--- src/rtl/fir_mac_seq.sv ---
// rtl/fir_mac_seq.sv - time-multiplexed signed FIR with one MAC, runtime coefficients, rounding and saturation
module fir_mac_seq #(
    parameter int DW    = 16,
    parameter int CW    = 16,
    parameter int TAPS  = 8,
    parameter int SHIFT = 4,
    localparam int AW   = $clog2(TAPS),
    localparam int ACCW = DW + CW + $clog2(TAPS)
) (
    input  logic          clk,
    input  logic          rst,
    input  logic          en,
    input  logic          in_valid,
    output logic          in_ready,
    input  logic [DW-1:0] in_data,
    input  logic          coef_we,
    input  logic [AW-1:0] coef_addr,
    input  logic [CW-1:0] coef_data,
    output logic          out_valid,
    output logic [DW-1:0] out_data,
    output logic          sat_flag,
    input  logic          sat_clr
);
    localparam int PW = DW + CW;
    localparam int RW = ACCW + 1;
    localparam logic signed [RW-1:0] RND  = RW'((RW'(1) << SHIFT) >> 1);
    localparam logic signed [RW-1:0] MAXP = {{(RW-DW+1){1'b0}}, {(DW-1){1'b1}}};
    localparam logic signed [RW-1:0] MINN = {{(RW-DW+1){1'b1}}, {(DW-1){1'b0}}};
    localparam logic [AW:0]          TAPS_V = (AW+1)'(TAPS);

    typedef enum logic [1:0] {IDLE, MAC, OUT} state_t;

    state_t                 state, state_nxt;
    logic signed [DW-1:0]   x [TAPS];
    logic signed [CW-1:0]   c [TAPS];
    logic signed [ACCW-1:0] acc;
    logic [AW-1:0]          idx;

    logic                   accept, last_tap, coef_wr;
    logic signed [DW-1:0]   xs;
    logic signed [CW-1:0]   cs;
    logic signed [PW-1:0]   xe, ce, prod;
    logic signed [ACCW-1:0] acc_sum;
    logic signed [RW-1:0]   acc_ext, rnd_sum, shifted;
    logic                   sat_hi, sat_lo;
    logic [DW-1:0]          scaled;

    always_ff @(posedge clk) begin
        if (!rst)
            state <= IDLE;
        else if (en)
            state <= state_nxt;
    end

    always_comb begin
        state_nxt = state;
        in_ready  = 1'b0;
        out_valid = 1'b0;
        case (state)
            IDLE: begin
                in_ready = en;
                if (in_valid)
                    state_nxt = MAC;
            end
            MAC: begin
                if (idx == AW'(TAPS - 1))
                    state_nxt = OUT;
            end
            OUT: begin
                out_valid = en;
                state_nxt = IDLE;
            end
            default: state_nxt = IDLE;
        endcase
    end

    assign accept   = (state == IDLE) && in_valid;
    assign last_tap = (state == MAC) && (idx == AW'(TAPS - 1));
    assign coef_wr  = (state == IDLE) && coef_we && ({1'b0, coef_addr} < TAPS_V);

    // Full-precision signed product, sign-extended into the accumulator.
    assign xs      = x[idx];
    assign cs      = c[idx];
    assign xe      = {{CW{xs[DW-1]}}, xs};
    assign ce      = {{DW{cs[CW-1]}}, cs};
    assign prod    = xe * ce;
    assign acc_sum = acc + {{(ACCW-PW){prod[PW-1]}}, prod};

    // Round half toward +inf, then clamp to the signed output range.
    assign acc_ext = {acc_sum[ACCW-1], acc_sum};
    assign rnd_sum = acc_ext + RND;
    assign shifted = rnd_sum >>> SHIFT;
    assign sat_hi  = shifted > MAXP;
    assign sat_lo  = shifted < MINN;
    assign scaled  = sat_hi ? MAXP[DW-1:0] : (sat_lo ? MINN[DW-1:0] : shifted[DW-1:0]);

    always_ff @(posedge clk) begin
        if (!rst) begin
            for (int k = 0; k < TAPS; k++) begin
                x[k] <= '0;
                c[k] <= '0;
            end
            acc      <= '0;
            idx      <= '0;
            out_data <= '0;
            sat_flag <= 1'b0;
        end else if (en) begin
            if (coef_wr)
                c[coef_addr] <= coef_data;
            if (accept) begin
                x[0] <= in_data;
                for (int k = 1; k < TAPS; k++)
                    x[k] <= x[k-1];
                acc <= '0;
                idx <= '0;
            end
            if (state == MAC) begin
                acc <= acc_sum;
                idx <= idx + AW'(1);
            end
            if (last_tap)
                out_data <= scaled;
            if (last_tap && (sat_hi || sat_lo))
                sat_flag <= 1'b1;
            else if (sat_clr)
                sat_flag <= 1'b0;
        end
    end
endmodule

--- config.mk ---
export PLATFORM = asap7
export DESIGN_NAME = fir_mac_seq
export DESIGN_NICKNAME = d
export VERILOG_FILES = /design/src/rtl/fir_mac_seq.sv
export SDC_FILE = /design/constraint.sdc
export NUM_CORES = 1
export LEC_CHECK = 0
export ABC_AREA = 1
export BUFFER_PORTS_ARGS = -buffer_cell BUFx3_ASAP7_75t_R
export CAP_MARGIN = 20
export CORE_MARGIN = 0.5
export CORE_UTILIZATION = 60
export CORNER = BC
export CTS_CLUSTER_DIAMETER = 10
export DETAILED_ROUTE_END_ITERATION = 12
export PLACE_DENSITY = 0.79
export SETUP_SLACK_MARGIN = 20.0
export SYNTH_ARGS = -nofsm -noshare
export SYNTH_HDL_FRONTEND = slang
export SYNTH_SLANG_ARGS = --single-unit
--- constraint.sdc ---
# times in ps, capacitances in fF
create_clock -name clk -period 2810 [get_ports clk]
set_input_delay 281 -clock clk [delete_from_list [all_inputs] [get_ports clk]]
set_output_delay 281 -clock clk [all_outputs]
set_load 5 [all_outputs]
After elaboration in Yosys (flattened, before gate mapping)
Memory sizes are Yosys's and may differ from the RTL's. A register that Yosys moved wholly into a read port is not among the register bits.
Cells that the tools add are included.
{ "word_totals": {"out_inout_bits": 19, "mem_count": 2, "regBits": 57, "word_cells": 76, "rom_bits": 0, "mem_bits_rw": 256, "latchBits": 0, "inputBits": 41} }
{ "mem_list": {"columns": ["name", "words", "width", "rd", "rd_ports_with_merged_regs", "write_ports", "line", "text"], "rows": [
  ["c", 8, 16, 1, 1, 8, "35", "logic signed [CW-1:0] c [TAPS];"],
  ["x", 8, 16, 8, 1, 8, "34", "logic signed [DW-1:0] x [TAPS];"]
]} }
{ "op_classes": {"magnitude_cmp": 2, "add_sub_neg": 3, "n_div": 0, "n_bitwise": 8, "n_eq_ne": 5, "shift": 0, "n_mux": 37, "n_reduce_logical": 13, "mul": 1} }
{ "ops": {"columns": ["operator", "count"], "rows": [
  ["2-to-1 mux 16 bit", 11],
  ["2-to-1 mux 35 bit", 2],
  ["adder 35 x 5 -> 36 bit, second input constant", 1],
  ["adder 35 bit", 1],
  ["> comparator 32 x 16 -> 1 bit, second input constant", 1],
  ["less-than comparator 32 x 16 -> 1 bit, second input constant", 1],
  ["multiplier 16 x 16 -> 32 bit", 1],
  ["2-to-1 mux 3 bit", 7],
  ["OR reduction 16 bit", 1],
  ["2-to-1 mux 1 bit", 14],
  ["OR 1 bit", 8],
  ["AND reduction 2 bit", 3],
  ["logical AND 1 bit", 4],
  ["2-to-1 mux 2 bit", 2],
  ["inequality test 2 bit, second input constant", 2],
  ["one-hot mux 2 bit (2 select lines)", 1],
  ["nonzero test 2 bit", 2],
  ["adder 3 x 1 -> 3 bit, second input constant", 1],
  ["equality test 3 bit, second input constant", 1],
  ["AND reduction 3 bit", 1],
  ["equality test 2 x 1 -> 1 bit, second input constant", 1],
  ["equality test 2 bit, second input constant", 1],
  ["zero test 2 bit", 1],
  ["logical OR 1 bit", 1]
]} }

Longest topological paths before layout
Gate-level depths: netlist of run 1.
{ "logic_depth": {"depth_word": 8, "depth_mapped": 57, "mapped_depth_nobuf": 50} }

Worst setup path before layout of run 1
No wires, ideal clock.
{ "synth_path": {"path_type": "register to register", "from": "register (tool-made name)", "to": "register out_data[10]", "arrival_ps": 1072.8, "period_less_slack_ps": 1088.1, "setup_time_ps": 15.3, "path_stages_with_launch": 56, "path_slack_ps": 1721.9, "required_ps": 2794.7, "cell_sequence": "DFFHQNx1 > BUFx6f > INVx4 > BUFx12f > BUFx12f > BUFx12f > BUFx2 > BUFx2 > BUFx2 > BUFx2 > BUFx2 > AO21x1 > AO21x1 > AND2x2 > OA21x2 > BUFx2 > NOR2x1 > FAx1 > (+20 left out) > INVx1 > AND2x2 > AND2x2 > AOI221x1 > NAND2x2 > NOR2x2 > NOR2x2 > NOR2x2 > INVx3 > NOR3x2 > NAND2x1 > NAND2x1 > NAND2x1 > NOR2x1 > AOI21x1 > NOR2x2 > BUFx12f > AOI21x1"} }
{ "synth_lines": {"columns": ["item", "line", "text"], "rows": [
  ["to (signal assigned)", "122", "out_data <= scaled;"],
  ["to (decl)", "20", "output logic [DW-1:0] out_data,"]
]} }

==> flow_metrics.tcl, run 1 <==
set metrics [dict create \
    status "finished, final reports clean" \
    min_path_cells 2 \
    firstDrtPassIters 7 \
    cts_tree "done" \
    synthCells 3507 \
    max_freq_mhz 814 \
    p_seq_share_pct 30.7 \
    ys.flop_type "DFFHQNx1" \
    die_x_um 26.7 \
    slew_viol_final 0 \
    crit_fanout 61 \
    syn-num-nets 3782 \
    postPlaceCellArea_sq_um 395 \
    p_comb_share_pct 43.2 \
    p_leak_nw 276 \
    seq_area_frac_synth_pct 23.2 \
    initial_core_util_pct 60.4 \
    synth_seq_cells 316 \
    maxCapViolCount 0 \
    tightest_slew_ps 254 \
    crit_slowest_cell "INVx2" \
    relSlewSlack_pct 20.5 \
    detail-route-antenna-nets 0 \
    hold_class "reg -> reg" \
    p_sw_mw 0.231 \
    ios 60 \
    switching_share_pct 40.1 \
    grt_pass1_vias 25200 \
    dieArea_sq_um 715 \
    cts_sinks 316 \
    areaGrowthSynthToFinish_pct 1.92 \
    p_per_area_nw_per_um2 1420 \
    final_area_sq_um 405 \
    critPathBufInv 7 \
    crit_type "reg -> reg" \
    final_net_count 3690 \
    drt_iter0_drc 799 \
    drive_above_1_share_pct 17.5 \
    finalWirelength_um 7350 \
    clock_latency_ps 79 \
    yosys.area.top_type "DFFHQNx1" \
    startpoint_type "register" \
    num_rows 95 \
    clock_path_buffers 3 \
    hold_violations 0 \
    dp_hpwl_um 5390 \
    wl_per_cell_um 2.01 \
    synth.distinct_cells 40 \
    setup_viol 0 \
    netlist.area_leader.share_pct 23.2 \
    cp_data_arrival_time_ps 1284 \
    port_buffers 59 \
    async_flop_share_pct 0 \
    max_stage_delay_ps 122 \
    yosysWarnings 1 \
    grt_setup_unrepaired "false" \
    die_h_um 26.7 \
    cts_setup_buffers 0 \
    gp_congestion 0.595 \
    h-tree-depth 1 \
    syn_avg_cell_area_sq_um 0.113 \
    via_per_inst 7.38 \
    vias 27100 \
    final_cell_mix "826 x INVx1, 366 x NOR2x1, 317 x AO21x1" \
    syn_area_sq_um 398 \
    grt_pass1_wl_um 12000 \
    crit_end "out_data[6]" \
    worst-path-stages 45 \
    grt_max_degree 120 \
    worstReg2RegEnd "out_data[6]" \
    ir_worst_vdd_v 0.000718 \
    fin_crit_ps 1229 \
    track_usage_pct 12.6 \
    timing.reg2reg.setup_slack_ps 1581 \
    final_common_cell "INVx1" \
    fin_crit_sh_pct 43.7 \
    hold_buffers 0 \
    drc 0 \
    grt_overflow 0 \
    clock_tree.root_cell "BUFx8" \
    ctsResizeCount 0 \
    synthTopCellsByArea "DFFHQNx1 23%, FAx1 12%, INVx1 9.1%, NOR2x1 8.1%, AO32x1 7.7%" \
    clkPwrFrac_pct 26.1 \
    crit_required_ps 2865 \
    end_kind "register" \
    n_antenna_cell 0 \
    worstRegToRegCells 45 \
    path_clk_slew_ps 14 \
    cts_inserted_buffers 21 \
    finClkSkew_ps 15.3 \
    p_int_mw 0.344 \
    core_sq_um 658 \
    cp_top_family "simple AND/OR/NAND/NOR gates" \
    timing.setup.tns_ps 0 \
]
==> sequential cells by signal (all words and copies together) (netlist names), named ones only <==
name      count
c           128
state         2
idx           3
x           128
sat_flag      1
out_data     16
acc          35
==> power by group through the flow <==
stage | Combinational, mW | Clock (mW) | Sequential [mW]
finish | 0.249 | 0.150 | 0.177
CTS | 0.249 | 0.152 | 0.177
global route | 0.259 | 0.156 | 0.177
global placement | 0.247 | 0 | 0.183
detailed placement | 0.248 | 0 | 0.183
floorplan | 0.230 | 0 | 0.182
==> metal layers <==
| metal | share of wire, % | vias to the layer above | wire length (um) | global-route usage [%] |
|---|---|---|---|---|
| M5 | 1.5 | 0 | 109 | 1.27 |
| M1 | - | 10400 | - | - |
| M2 | 36 | 15000 | 2610 | 30.0 |
| M7 | 0 | - | 0 | 0 |
| M6 | 0 | 0 | 0 | 0 |
| M3 | 54 | 1536 | 3940 | 28.1 |
| M4 | 9.5 | 102 | 698 | 1.46 |
==> cell type report <==
| class | count | area [sq um] |
|---|---|---|
| clock buffer | 28 | 7.33 |
| clock inverter | 8 | 2.32 |
| fill | 3686 | 253 |
| inverter | 837 | 36.8 |
| multi-input combinational | 2169 | 253 |
| sequential | 316 | 92.2 |
| tap | 238 | 6.94 |
| timing repair buffer | 70 | 6.42 |
==> worst min path at each step <==
stage                  start  endpoint  slack (ps)
floorplan           c[3][10]  c[3][10]          42
global placement    c[7][11]  c[7][11]          43
detailed placement   x[7][9]   x[7][9]          43
CTS                  x[7][9]   x[7][9]          43
global route         x[7][9]   x[7][9]          44
finish               c[7][6]   c[7][6]          43
==> synth_stat cells (3+ instances only) <==
master / count
INVx1: 826
NOR2x1: 367
AO21x1: 317
DFFHQNx1: 316
AO32x1: 264
FAx1: 234
AND2x2: 203
BUFx2: 162
NAND2x1: 162
XOR2x2: 159
AOI21x1: 136
OAI21x1: 114
OA21x2: 30
AND3x1: 26
NOR2x2: 25
AO22x1: 23
XNOR2x2: 18
NAND3x1: 17
MAJx2: 13
NAND2x2: 12
NOR3x1: 9
OR2x2: 9
BUFx12f: 7
BUFx3: 7
BUFx6f: 7
INVx2: 7
AO221x1: 6
OAI22x1: 6
AND4x1: 5
OA211x2: 5
INVx3: 3
NAND3x2: 3
==> through the flow <==
stage	worst slack [ps]	hold slack (ps)	std cells	utilization [%]	power [mW]
floorplan	1722	42.2	3507	-	0.412
global placement	1617	42.7	3629	60.1	0.429
global route	1541	44.2	3666	61.6	0.592
CTS	1596	43.4	3665	61.5	0.577
detailed placement	1602	43.0	3629	60.1	0.431
finish	1581	43.2	3666	61.6	0.576
==> cells by family (layout without fill, tap and decap cells) <==
logic type               Yosys count  in the layout  share of synthesized area (%)
AND/OR/NAND/NOR                  840            840                           19.7
buffers and inverters           1022            943                           13.2
flip-flops                       316            316                           23.2
adder cells (fa/ha/maj)          247            247                           12.4
AO/OA/AOI/OAI                    905            905                           24.3
XOR/XNOR                         177            177                           7.14
==> worst register-to-register path: cells and delay by family (launching register included) <==
kind                       cells  stage delay [ps]
adders and majority gates      5              203
xor gates and xnor gates       3               84
DFF                            1               96
buffers and inverters          7              267
and+or+nand+nor               23              388
AOI/OAI and AO/OA              7              176
No activity file was read; power rests on OpenSTA's default activity.
==> run 2, diff against run 1 <==
==> constraint.sdc (replaced) <==
# times in ps, capacitances in fF
create_clock -name clk -period 1250 [get_ports clk]
set_input_delay 125 -clock clk [delete_from_list [all_inputs] [get_ports clk]]
set_output_delay 125 -clock clk [all_outputs]
set_load 5 [all_outputs]
==> run 2 against run 1 <==
Effect of this change: utilization is 0.14 points higher; clock-buffer cell count stayed put; cell count rose by 0.16%; critical path type unchanged; critical endpoint is now out_data[0].
==> flow_metrics.tcl, run 2 (synthesis results as in run 1) <==
set metrics [dict create \
    status "finished, final reports clean" \
    fin_crit_sh_pct 94.5 \
    crit_fanout 53 \
    grt_max_degree 83 \
    final_common_cell "INVx1" \
    tightest_slew_ps 237 \
    end_kind "register" \
    cts_sinks 316 \
    hold_start "idx[1]" \
    n_antenna_cell 0 \
    path_clk_slew_ps 15 \
    finClkSkew_ps 12.6 \
    finish.utilization_pct 61.7 \
    setup_ws_ps 68.5 \
    detail-route-antenna-nets 0 \
    place_ws_ps 76.2 \
    cts_tree "done" \
    wl_per_cell_um 1.99 \
    num-fill-cells 3531 \
    hold_ws_ps 40.5 \
    fin_crit_ps 1182 \
    grt_overflow 0 \
    final_net_count 3695 \
    cp_data_arrival_time_ps 1240 \
    die_x_um 26.7 \
    p_int_mw 0.796 \
    num_rows 95 \
    cts_inserted_buffers 21 \
    drc 0 \
    h-tree-depth 1 \
    grt_pass1_wl_um 12000 \
    grt_setup_unrepaired "false" \
    drive_above_1_share_pct 17.6 \
    final_cell_mix "826 x INVx1, 366 x NOR2x1, 317 x AO21x1" \
    gp_congestion 0.612 \
    slew_viol_final 0 \
    clock_path_buffers 3 \
    firstDrtPassIters 4 \
    hold_buffers 0 \
    worstRegToRegCells 46 \
    grt_pass1_vias 25100 \
    crit_top_cell "NOR2x1" \
    reg_top3 "c: 128 flops, x: 128 flops, acc: 35 flops" \
    vias 27100 \
    max_freq_mhz 846 \
    cts_setup_buffers 0 \
    ir_worst_vdd_v 0.00176 \
    crit_required_ps 1309 \
    dieArea_sq_um 715 \
    hold_class "reg -> reg" \
    p_per_area_nw_per_um2 3240 \
    p_leak_nw 277 \
    via_per_inst 7.39 \
    ios 60 \
    ff_latch_area_sq_um 92.2 \
    startpoint_type "register" \
    p_seq_share_pct 30.2 \
    clock_latency_ps 79 \
    core_sq_um 658 \
    min_path_cells 2 \
    crit_slowest_cell "DFFHQNx3" \
    hold_violations 0 \
    max_stage_delay_ps 74 \
    p_comb_share_pct 42.4 \
    areaGrowthSynthToFinish_pct 2.15 \
    setup_viol 0 \
    maxCapViolCount 0 \
    dp_hpwl_um 5410 \
    track_usage_pct 12.6 \
    worstReg2RegEnd "out_data[0]" \
    multi_input_area_sq_um 253 \
    die_h_um 26.7 \
    initial_core_util_pct 60.4 \
    relSlewSlack_pct 25.9 \
    clock_tree.root_cell "BUFx8" \
    switching_share_pct 39.4 \
    port_buffers 59 \
    clkPwrFrac_pct 27.4 \
    finalWirelength_um 7310 \
    timing.setup.tns_ps 0 \
    p_sw_mw 0.518 \
    crit_type "reg -> reg" \
    timing.reg2reg.setup_slack_ps 68 \
    ctsResizeCount 0 \
    drt_iter0_drc 729 \
]
[run 2: stage by stage]
step | instance area [sq um] | instances | power, mW
final | 406 | 3672 | 1.31
after global routing | 406 | 3672 | 1.35
after CTS | 406 | 3672 | 1.32
after detailed placement | 396 | 3635 | 0.967
after global placement | 396 | 3635 | 0.963
after floorplan | 398 | 3507 | 0.926
[run 2: worst max path at each step]
| stage | from | endpoint | slack [ps] |
|---|---|---|---|
| floorplan | register | out_data[10] | 162 |
| global placement | register | out_data[0] | 86 |
| detailed placement | register | out_data[4] | 76 |
| CTS | register | out_data[0] | 61 |
| global route | register | out_data[0] | 30 |
| finish | register | out_data[0] | 68 |
[run 2: metal layers]
| metal | global-route usage (%) | vias up | wire [um] |
|---|---|---|---|
| M1 | - | 10400 | - |
| M2 | 29.9 | 15000 | 2570 |
| M3 | 27.8 | 1591 | 3930 |
| M4 | 1.82 | 130 | 693 |
| M5 | 1.33 | 2 | 116 |
| M6 | 0 | 0 | 1 |
| M7 | 0 | - | 0 |
[run 2: cell type report]
cell class / count / area share, %
clock buffer: 28 / 2.01
clock inverter: 9 / 0.513
inverter: 837 / 9.08
multi-input combinational: 2169 / 62.3
sequential: 316 / 22.7
tap: 238 / 1.71
timing repair buffer: 75 / 1.64
[run 2: worst max-delay path: cells and delay by family (launching register included)]
family / cells / cell delay (ps)
buffers and inverters: 8 / 208
AOI/OAI and AO/OA: 7 / 153
and+or+nand+nor: 23 / 386
xor gates and xnor gates: 3 / 84
DFF: 1 / 74
adders and majority gates: 5 / 199
[run 2: power by group through the flow]
stage,combinational [mW],sequential (mW),clock (mW)
after floorplan,0.517,0.408,0
after global placement,0.553,0.410,0
after detailed placement,0.557,0.410,0
after CTS,0.557,0.397,0.363
after global routing,0.583,0.397,0.373
final,0.557,0.397,0.361
==> run 3, diff against run 2 <==
--- a/config.mk
+++ b/config.mk
@@ -9,11 +9,11 @@
 export BUFFER_PORTS_ARGS = -buffer_cell BUFx3_ASAP7_75t_R
 export CAP_MARGIN = 20
 export CORE_MARGIN = 0.5
-export CORE_UTILIZATION = 60
+export CORE_UTILIZATION = 54
 export CORNER = BC
 export CTS_CLUSTER_DIAMETER = 10
 export DETAILED_ROUTE_END_ITERATION = 12
-export PLACE_DENSITY = 0.79
+export PLACE_DENSITY = 0.73
 export SETUP_SLACK_MARGIN = 20.0
 export SYNTH_ARGS = -nofsm -noshare
 export SYNTH_HDL_FRONTEND = slang
==> run 3 against run 2 <==
Effect of this change: utilization down 5.9 points; worst setup slack better by 17 ps; cell count up 0.44%; sequential share of layout area down 0.085 points; clock power about the same; register-to-register slack better by 17 ps.
==> flow_metrics.tcl, run 3 (synthesis results as in run 1) <==
set metrics [dict create \
    final_area_sq_um 408 \
    hold_class "reg -> reg" \
    crit_fanout 30 \
    switching_share_pct 40.1 \
    max_stage_delay_ps 80 \
    crit_type "reg -> reg" \
    ctsResizeCount 0 \
    port_buffers 59 \
    n_antenna_cell 0 \
    p_per_area_nw_per_um2 3220 \
    areaGrowthSynthToFinish_pct 2.53 \
    p_seq_share_pct 30.2 \
    ir_worst_vdd_v 0.00328 \
    postPlaceCellArea_sq_um 396 \
    slew_viol_final 0 \
    finClkSkew_ps 14.7 \
    crit_end "out_data[0]" \
    finalWirelength_um 7440 \
    placed_cells 3648 \
    dieArea_sq_um 791 \
    clock_tree.root_cell "BUFx8" \
    grt_pass1_vias 25100 \
    vias 26900 \
    setup_viol 0 \
    wl_per_cell_um 2.02 \
    p_sw_mw 0.527 \
    final_cell_mix "826 x INVx1, 366 x NOR2x1, 317 x AO21x1" \
    maxCapViolCount 0 \
    fin_crit_ps 1165 \
    drive_above_1_share_pct 17.7 \
    clock_path_buffers 3 \
    crit_required_ps 1309 \
    via_per_inst 7.30 \
    drc 0 \
    h-tree-depth 1 \
    startpoint_type "register" \
    worstReg2RegEnd "out_data[0]" \
    worstRegToRegCells 45 \
    num-fill-cells 4035 \
    cp_data_arrival_time_ps 1224 \
    fin_crit_sh_pct 93.2 \
    tightest_slew_ps 240 \
    end_kind "register" \
    cts_sinks 316 \
    cts_tree "done" \
    grt_pass1_wl_um 12200 \
    reg_top3 "c: 128 flops, x: 128 flops, acc: 35 flops" \
    firstDrtPassIters 6 \
    hold_ws_ps 43.2 \
    num_rows 100 \
    p_leak_nw 277 \
    core_sq_um 730 \
    dp_hpwl_um 5500 \
    setup_ws_ps 85.0 \
    p_int_mw 0.787 \
    max_freq_mhz 858 \
    clock_latency_ps 79 \
    grt_setup_unrepaired "false" \
    die_h_um 28.1 \
    initial_core_util_pct 54.4 \
    p_comb_share_pct 42.4 \
    hold_buffers 0 \
    detail-route-antenna-nets 0 \
    final_common_cell "INVx1" \
    cts_inserted_buffers 22 \
    ios 60 \
    track_usage_pct 11.4 \
    cts_setup_buffers 0 \
    status "finished, final reports clean" \
    gp_congestion 0.591 \
    place_ws_ps 104 \
    final_net_count 3696 \
    die_x_um 28.1 \
    hold_violations 0 \
    timing.reg2reg.setup_slack_ps 85 \
    timing.setup.tns_ps 0 \
    drt_iter0_drc 712 \
    clkPwrFrac_pct 27.4 \
    crit_slowest_cell "DFFHQNx2" \
    grt_max_degree 89 \
    grt_overflow 0 \
    path_clk_slew_ps 18 \
    relSlewSlack_pct 24.8 \
    layoutNonFillerInstCount 3688 \
]
run 3: cell count changes in the layout (fill, tap and decap cells not counted), moves of 2 or more:
cell    change
BUFx12      -2
BUFx3       -2
BUFx6f      +2
INVx13      -2
INVx3       +3
INVx8       -2
run 3: metrics by stage:
step           total power [mW]  util, %
2_1_floorplan             0.926        -
3_3_place_gp              0.966     54.3
3_5_place_dp              0.968     54.3
4_1_cts                    1.32     55.8
5_1_grt                    1.36     55.8
6_report                   1.31     55.8
run 3: worst min path at each step:
stage / slack (ps) / from / depth (start not counted) / end
floorplan: 42 / c[3][10] / 2 / c[3][10]
global placement: 43 / c[7][7] / 2 / c[7][7]
detailed placement: 43 / c[7][11] / 2 / c[7][11]
CTS: 42 / x[6][7] / 2 / x[7][7]
global route: 44 / c[3][13] / 2 / c[3][13]
finish: 43 / c[7][12] / 2 / c[7][12]
run 3: critical path: cells and delay by family (launching register included):
kind                     cells  cell delay [ps]
AO/OA/AOI/OAI               11              194
XOR/XNOR                     2               60
adder cells (fa/ha/maj)      6              250
buffers and inverters       10              239
flip-flops                   1               80
AND/OR/NAND/NOR             16              274
run 3: cell type report:
| class | instances | area, sq um | share of cell area, % |
|---|---|---|---|
| multi-input combinational | 2169 | 253 | 62.1 |
| sequential | 316 | 92.2 | 22.6 |
| inverter | 837 | 36.8 | 9.04 |
| clock buffer | 25 | 7.52 | 1.85 |
| tap | 251 | 7.32 | 1.80 |
| timing repair buffer | 75 | 6.79 | 1.67 |
| clock inverter | 15 | 3.81 | 0.934 |
run 3: metal layers:
layer	global-route usage, %	wire length (um)
M2	27.8	2790
M3	25.0	3890
M4	1.49	652
M5	0.986	98
M6	0	0
M7	0	0
run 3: power by group through the flow:
stage                     Sequential (mW)  Clock, mW  Combinational [mW]
after CTS                           0.397      0.364               0.559
final                               0.397      0.360               0.557
after floorplan                     0.408          0               0.517
after global routing                0.397      0.375               0.585
after global placement              0.410          0               0.556
after detailed placement            0.410          0               0.558
